$ cat src/rtl/sid_sched_pkg.sv
`default_nettype none
// +----------------------------------------------------------------------+
// | Module   : sid_sched_pkg                                             |
// | Purpose  : Shared types and constants for the SID write scheduler:   |
// |            command-queue entry layout and host byte-decode fields.   |
// | Ports    : none (package)                                            |
// | Revision : 1.0  initial release                                      |
// +----------------------------------------------------------------------+
package sid_sched_pkg;

  // Kind of queued command.
  typedef enum logic {
    ENT_WRITE = 1'b0,
    ENT_DELAY = 1'b1
  } entry_type_t;

  // One queued command. A DELAY keeps its count N in data[5:0].
  typedef struct packed {
    entry_type_t etype;
    logic [4:0]  addr;
    logic [7:0]  data;
  } entry_t;

  localparam int c_entry_w = $bits(entry_t);

  // Host byte layout: bit 7 set = address/MSB byte, else bit 6 set = delay.
  localparam int c_op_addr_bit  = 7;
  localparam int c_op_delay_bit = 6;

endpackage : sid_sched_pkg
`default_nettype wire

$ cat src/rtl/sid_cmd_fifo.sv
`default_nettype none
// +----------------------------------------------------------------------+
// | Module   : sid_cmd_fifo                                              |
// | Purpose  : Synchronous first-word-fall-through command FIFO with     |
// |            flush. A push while full is accepted when a pop happens   |
// |            in the same clock.                                        |
// | Ports    : clk, rstN (async, active-low), push/wdata, pop/rdata,     |
// |            flush, level, full, empty                                 |
// | Revision : 1.0  initial release                                      |
// +----------------------------------------------------------------------+
module sid_cmd_fifo #(
  parameter int WIDTH = 14,
  parameter int DEPTH = 16
) (
  input  logic                     clk,
  input  logic                     rstN,
  input  logic                     push,
  input  logic [WIDTH-1:0]         wdata,
  input  logic                     pop,
  input  logic                     flush,
  output logic [WIDTH-1:0]         rdata,
  output logic [$clog2(DEPTH):0]   level,
  output logic                     full,
  output logic                     empty
);

  localparam int c_aw = $clog2(DEPTH);

  logic [WIDTH-1:0] r_mem [DEPTH];
  logic [c_aw-1:0]  r_wr_ptr;
  logic [c_aw-1:0]  r_rd_ptr;
  logic [c_aw:0]    r_level;
  logic             w_do_pop;
  logic             w_do_push;

  assign empty     = (r_level == '0);
  assign full      = (r_level == (c_aw+1)'(DEPTH));
  assign level     = r_level;
  assign rdata     = r_mem[r_rd_ptr];

  assign w_do_pop  = pop && !empty;
  // The slot freed by a same-clock pop makes room for the push.
  assign w_do_push = push && (!full || w_do_pop);

  always_ff @(posedge clk) begin
    if (w_do_push) begin
      r_mem[r_wr_ptr] <= wdata;
    end
  end

  // Pointers wrap naturally because DEPTH is a power of two.
  always_ff @(posedge clk or negedge rstN) begin
    if (!rstN) begin
      r_wr_ptr <= '0;
      r_rd_ptr <= '0;
      r_level  <= '0;
    end else if (flush) begin
      r_wr_ptr <= '0;
      r_rd_ptr <= '0;
      r_level  <= '0;
    end else begin
      if (w_do_push) begin
        r_wr_ptr <= r_wr_ptr + c_aw'(1);
      end
      if (w_do_pop) begin
        r_rd_ptr <= r_rd_ptr + c_aw'(1);
      end
      if (w_do_push && !w_do_pop) begin
        r_level <= r_level + (c_aw+1)'(1);
      end else if (w_do_pop && !w_do_push) begin
        r_level <= r_level - (c_aw+1)'(1);
      end
    end
  end

endmodule : sid_cmd_fifo
`default_nettype wire

$ cat src/rtl/sid_write_sched.sv
`default_nettype none
// +----------------------------------------------------------------------+
// | Module   : sid_write_sched                                           |
// | Purpose  : Decodes SPI host bytes into SID register writes and       |
// |            delays, queues them, and replays them onto the SID bus    |
// |            on 1 MHz clkEn ticks (at most one write per tick).        |
// | Ports    : clk, rstN (async, active-low), clkEn                      |
// |            iByte/iByteValid  host byte stream                        |
// |            iFlush, iClrOvf   queue flush, overflow clear             |
// |            oWE/oAddr/oDataW  SID write bus                           |
// |            oLevel/oFull/oEmpty/oOverflow/oBusy  status               |
// | Revision : 1.0  initial release                                      |
// +----------------------------------------------------------------------+
module sid_write_sched
  import sid_sched_pkg::*;
#(
  parameter int DEPTH      = 16,
  parameter int DELAY_UNIT = 64,
  parameter int CNT_W      = 13
) (
  input  logic                   clk,
  input  logic                   rstN,
  input  logic                   clkEn,
  input  logic [7:0]             iByte,
  input  logic                   iByteValid,
  input  logic                   iFlush,
  input  logic                   iClrOvf,
  output logic                   oWE,
  output logic [4:0]             oAddr,
  output logic [7:0]             oDataW,
  output logic [$clog2(DEPTH):0] oLevel,
  output logic                   oFull,
  output logic                   oEmpty,
  output logic                   oOverflow,
  output logic                   oBusy
);

  typedef enum logic [0:0] {
    ST_IDLE = 1'b0,
    ST_WAIT = 1'b1
  } state_t;

  state_t               r_state;
  logic [4:0]           r_lat_addr;
  logic [1:0]           r_lat_msb;
  logic [CNT_W-1:0]     r_cnt;
  entry_t               w_push_entry;
  entry_t               w_head;
  logic [c_entry_w-1:0] w_rdata;
  logic                 w_cmd;
  logic                 w_push;
  logic                 w_pop;

  // Byte decode: address/MSB bytes only update the latch; anything else
  // becomes a queued command.
  always_comb begin
    w_cmd        = iByteValid && !iByte[c_op_addr_bit];
    w_push_entry = '0;
    if (iByte[c_op_delay_bit]) begin
      w_push_entry.etype = ENT_DELAY;
      w_push_entry.data  = {2'b00, iByte[5:0]};
    end else begin
      w_push_entry.etype = ENT_WRITE;
      w_push_entry.addr  = r_lat_addr;
      w_push_entry.data  = {r_lat_msb, iByte[5:0]};
    end
  end

  // Flush takes priority over both queue operations.
  assign w_push = w_cmd && !iFlush;
  assign w_pop  = clkEn && (r_state == ST_IDLE) && !oEmpty && !iFlush;
  assign w_head = entry_t'(w_rdata);
  assign oBusy  = !oEmpty || (r_state == ST_WAIT);

  sid_cmd_fifo #(
    .WIDTH (c_entry_w),
    .DEPTH (DEPTH)
  ) u_fifo (
    .clk   (clk),
    .rstN  (rstN),
    .push  (w_push),
    .wdata (w_push_entry),
    .pop   (w_pop),
    .flush (iFlush),
    .rdata (w_rdata),
    .level (oLevel),
    .full  (oFull),
    .empty (oEmpty)
  );

  // Address/MSB latch survives writes and flushes.
  always_ff @(posedge clk or negedge rstN) begin
    if (!rstN) begin
      r_lat_addr <= '0;
      r_lat_msb  <= '0;
    end else if (iByteValid && iByte[c_op_addr_bit]) begin
      r_lat_addr <= iByte[6:2];
      r_lat_msb  <= iByte[1:0];
    end
  end

  // Sticky overflow; a new drop beats a simultaneous clear.
  always_ff @(posedge clk or negedge rstN) begin
    if (!rstN) begin
      oOverflow <= 1'b0;
    end else if (w_push && oFull && !w_pop) begin
      oOverflow <= 1'b1;
    end else if (iClrOvf) begin
      oOverflow <= 1'b0;
    end
  end

  // Replay FSM. A write popped on a tick strobes oWE in the following clk;
  // the tick that ends a WAIT does not pop, so the next command goes out
  // one tick later.
  always_ff @(posedge clk or negedge rstN) begin
    if (!rstN) begin
      r_state <= ST_IDLE;
      r_cnt   <= '0;
      oWE     <= 1'b0;
      oAddr   <= '0;
      oDataW  <= '0;
    end else begin
      oWE <= 1'b0;
      if (iFlush) begin
        r_state <= ST_IDLE;
        r_cnt   <= '0;
      end else begin
        case (r_state)
          ST_IDLE: begin
            if (w_pop) begin
              if (w_head.etype == ENT_WRITE) begin
                oAddr  <= w_head.addr;
                oDataW <= w_head.data;
                oWE    <= 1'b1;
              end else begin
                r_cnt   <= CNT_W'((int'(w_head.data[5:0]) + 1) * DELAY_UNIT);
                r_state <= ST_WAIT;
              end
            end
          end
          ST_WAIT: begin
            if (clkEn) begin
              r_cnt <= r_cnt - CNT_W'(1);
              if (r_cnt == CNT_W'(1)) begin
                r_state <= ST_IDLE;
              end
            end
          end
          default: r_state <= ST_IDLE;
        endcase
      end
    end
  end

endmodule : sid_write_sched
`default_nettype wire

$ cat config.mk
export PLATFORM = ihp-sg13g2
export DESIGN_NAME = sid_write_sched
export DESIGN_NICKNAME = d
export VERILOG_FILES = /design/src/rtl/sid_sched_pkg.sv /design/src/rtl/sid_cmd_fifo.sv /design/src/rtl/sid_write_sched.sv
export SDC_FILE = /design/constraint.sdc
export NUM_CORES = 1
export LEC_CHECK = 0
export BUFFER_PORTS_ARGS = -buffer_cell sg13g2_buf_1
export CORE_MARGIN = 24
export CORE_UTILIZATION = 62
export CTS_BUF_LIST = sg13g2_buf_8
export DETAILED_ROUTE_END_ITERATION = 8
export PLACE_DENSITY = 0.83
export SKIP_CTS_REPAIR_TIMING = 1
export SYNTH_ARGS = -nofsm -noshare
export SYNTH_HDL_FRONTEND = slang
export SYNTH_SLANG_ARGS = --single-unit
$ cat constraint.sdc
create_clock -name clk -period 2.15 [get_ports clk]
set_clock_uncertainty 0.05 [all_clocks]
set_input_delay 0.645 -clock clk [delete_from_list [all_inputs] [get_ports clk]]
set_output_delay 0.645 -clock clk [all_outputs]
set_load 0.1 [all_outputs]
After elaboration in Yosys (flattened, before gate mapping)
Memory sizes are Yosys's and may differ from the RTL's.
Index checks and enable logic that the tools add are counted.
{ "classes": {"add_sub_neg": 6, "eq_ne": 5, "n_mux": 29, "bitwise_logic": 3, "n_reduce_logical": 28} }
{ "ops": {"columns": ["operator", "n"], "rows": [
  ["13-bit two-way mux", 4],
  ["13-bit case mux with 2 select lines", 1],
  ["5-bit two-way mux", 4],
  ["4-bit two-way mux", 4],
  ["1-bit two-way mux", 14],
  ["13-bit by 1-bit == test with 1-bit output, second input constant", 1],
  ["13-bit by 1-bit subtractor with 13-bit output, second input constant", 1],
  ["1-bit logical AND", 12],
  ["4-bit by 1-bit adder with 4-bit output, second input constant", 2],
  ["8-bit two-way mux", 1],
  ["6-bit by 1-bit adder with 7-bit output, second input constant", 1],
  ["1-bit zero test", 7],
  ["3-bit inequality test, second input constant", 2],
  ["2-bit nonzero test", 3],
  ["5-bit by 1-bit adder with 5-bit output, second input constant", 1],
  ["5-bit == test, second input constant", 1],
  ["5-bit zero test", 1],
  ["5-bit by 1-bit subtractor with 5-bit output, second input constant", 1],
  ["4-bit AND reduction", 1],
  ["3-bit by 2-bit inequality test with 1-bit output, second input constant", 1],
  ["1-bit NOT", 3],
  ["3-bit AND reduction", 1],
  ["3-bit nonzero test", 1],
  ["1-bit logical OR", 2],
  ["1-bit case mux with 2 select lines", 1]
]} }
{ "word_totals": {"register_bits": 49, "ramBits": 224, "in_bits": 14, "word_cells": 83, "mem_count": 1} }
{ "mem_list": {"columns": ["name", "words", "word_bits", "rd", "rd_clocked_by_memory_dff", "wr", "line_no", "rtl"], "rows": [
  ["u_fifo.r_mem", 16, 14, 1, 0, 1, "sid_cmd_fifo.sv:29", "logic [WIDTH-1:0] r_mem [DEPTH];"]
]} }

Longest topological paths before layout
{ "logic_depth": {"word_depth": 12, "mapped_depth": 11, "ltp_nobuf": 6} }

By module
From an unflattened synthesis, not the netlist that was laid out.
{ "hier_totals": {"hier_cells": 915, "hier_area_um2": 23795.7} }
{ "by_module_without_submodules": {"columns": ["mod", "instances", "cells_per_inst", "area_per_inst_um2", "seq_area_each_um2"], "rows": [
  ["sid_cmd_fifo", 1, 738, 20522.5, 11610.3],
  ["sid_write_sched", 1, 177, 3273.2, 1763.6]
]} }

Worst setup path before layout
No wires, ideal clock.
{ "synth_timing": {"path_kind": "register to output", "startpoint": "register u_fifo.r_level[2] (netlist: u_fifo.level[2])", "endpoint": "output port oBusy", "arrival_time_ps": 1553, "path_slack_ps": -98, "path_stages_with_launch": 5, "path_cell_list": "dfrbpq_1 > nor4_2 > and2_1 > buf_2 > nand2b_1"} }
{ "synth_via": {"elab_chain_len": 3} }
{ "synth_rtl": {"columns": ["item", "line_no", "rtl"], "rows": [
  ["start: declaration", "sid_cmd_fifo.sv:32", "logic [c_aw:0] r_level;"],
  ["start signal: assignment", "sid_cmd_fifo.sv:69", "r_level <= r_level + (c_aw+1)'(1);"],
  ["start signal: assignment", "sid_cmd_fifo.sv:71", "r_level <= r_level - (c_aw+1)'(1);"],
  ["5-bit zero test", "sid_cmd_fifo.sv:36", "assign empty = (r_level == '0);"],
  ["via oEmpty", "sid_write_sched.sv:33", "output logic oEmpty,"],
  ["1-bit zero test", "sid_write_sched.sv:73", "assign oBusy = !oEmpty || (r_state == ST_WAIT);"],
  ["1-bit logical OR", "sid_write_sched.sv:73", null],
  ["end: declaration", "sid_write_sched.sv:35", "output logic oBusy"]
]} }
The timed path passes the listed nets, and every way through them passes these cells.

Worst setup path in the final report
{ "layout_timing": {"startpoint": "register u_fifo.r_level[0] (netlist: u_fifo.level[0])", "endpoint": "output port oBusy"} }
{ "layout_via": {"elab_chain_len": 3} }
{ "layout_rtl": {"columns": ["item", "line_no"], "rows": [
  ["5-bit zero test", "sid_cmd_fifo.sv:36"],
  ["1-bit zero test", "sid_write_sched.sv:73"],
  ["1-bit logical OR", "sid_write_sched.sv:73"]
]} }
No other way between the ends.

==> flow_summary.ini <==
[status]
outcome = finished, final reports clean

[logic_synthesis]
ys_seq_elements = 273
synthTopCellsByArea = dfrbpq_1, mux2_1, mux4_1
ys_warn_count = 1
ys_seq_area_share_pct = 56.7
synth_cell_types = 36
yosysTopAreaCellShare_pct = 56.7
ys_top_cells_by_count = dfrbpq_1, mux2_1, mux4_1, buf_1, o21ai_1
synth_most_common_cell = dfrbpq_1
ys.flop_type = dfrbpq_1
synth_cells = 901
syn_area_per_cell_um2 = 26.2
yosys.area.top_type = dfrbpq_1
synthesis.area_um2 = 23600

[clock_tree]
cts_tree = built
cts_root_buf = buf_8
cts.sinks = 273
h-tree-depth = 3
cts_buffers = 44
worstSkewPairLatency_ns = 0.29
clk_path_buf_depth = 3
clk_pin_slew_worst_paths_ns = 0.03

[floorplanning]
core_area_um2 = 36800
dieArea_um2 = 59100
io_pins = 37
die_h_um = 243
rows = 50
initial_utilization_pct = 64.0
tapCellCount = 0
die_w_um = 243

[global_route]
grt_overflow = 0
antenna_found_initial = 0
grt_pass1_vias = 8226
grt_max_degree = 9
grt_pass1_wl_um = 60400
grt_util_all_layers_pct = 8.84

[timing]
tightestPinTransition_ns = 0.443
fin_ws_ns = 0.164
hold_viol = 0
holdWs_ns = 0.250
setup_viol = 0
fmax_ghz = 0.504
relSlewSlack_pct = 82.3
fin_crit_ns = 1.99
rsz0062_at_grt = false
finalCritPeriodShare_pct = 92.4
finalMaxSlewViolations = 0
drv_fanout = 0

[cells_and_area]
num_antenna_cells = 0
fillCellCount = 1466
instances_no_fill = 1229
nNetsFinal = 1238
multiInputGateArea_um2 = 9010
register_area_um2 = 13400
areaGrowthSynthToFinish_pct = 12.6
drive_gt1_share_pct = 9.11

[setup_path]
start_kind = flop
cp_data_arrival_time_ns = 1.29
cp_data_required_time_ns = 1.45
path_class = flop to primary output
worst-path-max-fanout = 7
endpoint_kind = primary output

[placed_design]
dp_slack_ns = -0.0249
place_congestion = 0.481
post-dp-hpwl_um = 29100
numPortBuffers = 36
placed_cells = 1178

[detailed_routing]
dr.pass1.iters = 4
drt_wl_total_um = 39000
vias_per_cell = 6.10
drt-initial-drc-count = 386
drt_drc_violations_left = 0
vias = 7497
ant_nets = 0
wl_per_cell_um = 31.7

[pwr]
ir_drop_mv = 9.34
leakage_nw = 820
p_total_w = 0.0135
power_density_nw_per_um2 = 507

[worst_hold_path]
hold_class = flop to flop

[job]
maxCapViolCount = 0
sequential cells by signal, summed over array words and instances, names as in the netlist:
signal           flops
u_fifo.r_mem       224
r_cnt               13
oDataW               8
oAddr                5
r_lat_addr           5
u_fifo.level         5
u_fifo.r_rd_ptr      4
u_fifo.r_wr_ptr      4
r_lat_msb            2
oOverflow            1
oWE                  1
r_state              1
final timing paths:
path,from,depth (start not counted),end,slack (ns)
hold / removal,oOverflow,2,oOverflow,0.25
max in group asynchronous,rstN,3,oDataW[7],1.01
min in group asynchronous,rstN,1,r_cnt[3],0.69
setup reg to reg,u_fifo.r_rd_ptr[2],7,r_cnt[11],0.25
setup / recovery,u_fifo.level[0],4,oBusy,0.16
hold reg to reg,oOverflow,2,oOverflow,0.25
area by class of cell:
type | instances | area share (%)
tie cells | 224 | 6.12
clock buffers | 49 | 4.35
repair buffers | 146 | 4.73
flip-flops and latches | 273 | 50.4
clock inverters | 2 | 0.0888
multi-input cells | 516 | 33.9
inverters | 19 | 0.390
stage by stage:
stage / instance area (um^2) / TNS (ns) / util, %
after global routing: 26600 / 0 / 72.1
after floorplan: 25200 / 0 / -
after global placement: 25400 / 0 / 68.9
after CTS: 26600 / 0 / 72.1
after detailed placement: 25400 / -0.203 / 68.9
final: 26600 / 0 / 72.1
layer usage:
metal   vias to the layer above  GRT usage [%]  wire, um
Metal3                      118           14.5     17700
Metal2                     3422           21.3     20400
Metal4                        0          0.206       885
Metal1                     3957              -         -
Metal5                        -              0         0
critical path, stage by stage (launching register included):
cell      delay, ns
dfrbpq_2       0.21
nor4_2         0.24
and2_1         0.26
nand2b_1       0.09
buf_2          0.20
placed cells by master, fill, tap and decap left out, drive strengths merged:
cell,count
xor2,8
dfrbpq,273
a21oi,14
mux2,257
nand2b,11
a21o,4
a22oi,7
tiehi,224
and3,3
nand3,14
nor4,5
o21ai,25
nand2,26
nor2b,14
xnor2,4
nand4,9
or3,2
nand3b,3
and2,6
mux4,64
or4,1
inv,21
nor2,28
or2,3
buf,195
nor3,8
where the power goes:
group / internal [W] / switching [W]
clock: 0.00169 / 0.00128
sequential: 0.00754 / 0.000207
combinational: 0.00118 / 0.00158
cells by family (layout without fill, tap and decap cells):
| logic type | after synthesis | count (layout) | synth area share, % |
|---|---|---|---|
| buffers and inverters | 111 | 216 | 5.10 |
| and+or+nand+nor | 133 | 133 | 5.28 |
| muxes | 321 | 321 | 30.1 |
| other | 1 | 224 | 0.0308 |
| AOI/OAI and AO/OA | 50 | 50 | 2.06 |
| xor gates and xnor gates | 12 | 12 | 0.738 |
| DFF | 273 | 273 | 56.7 |
(Power assumes the default switching activity.)
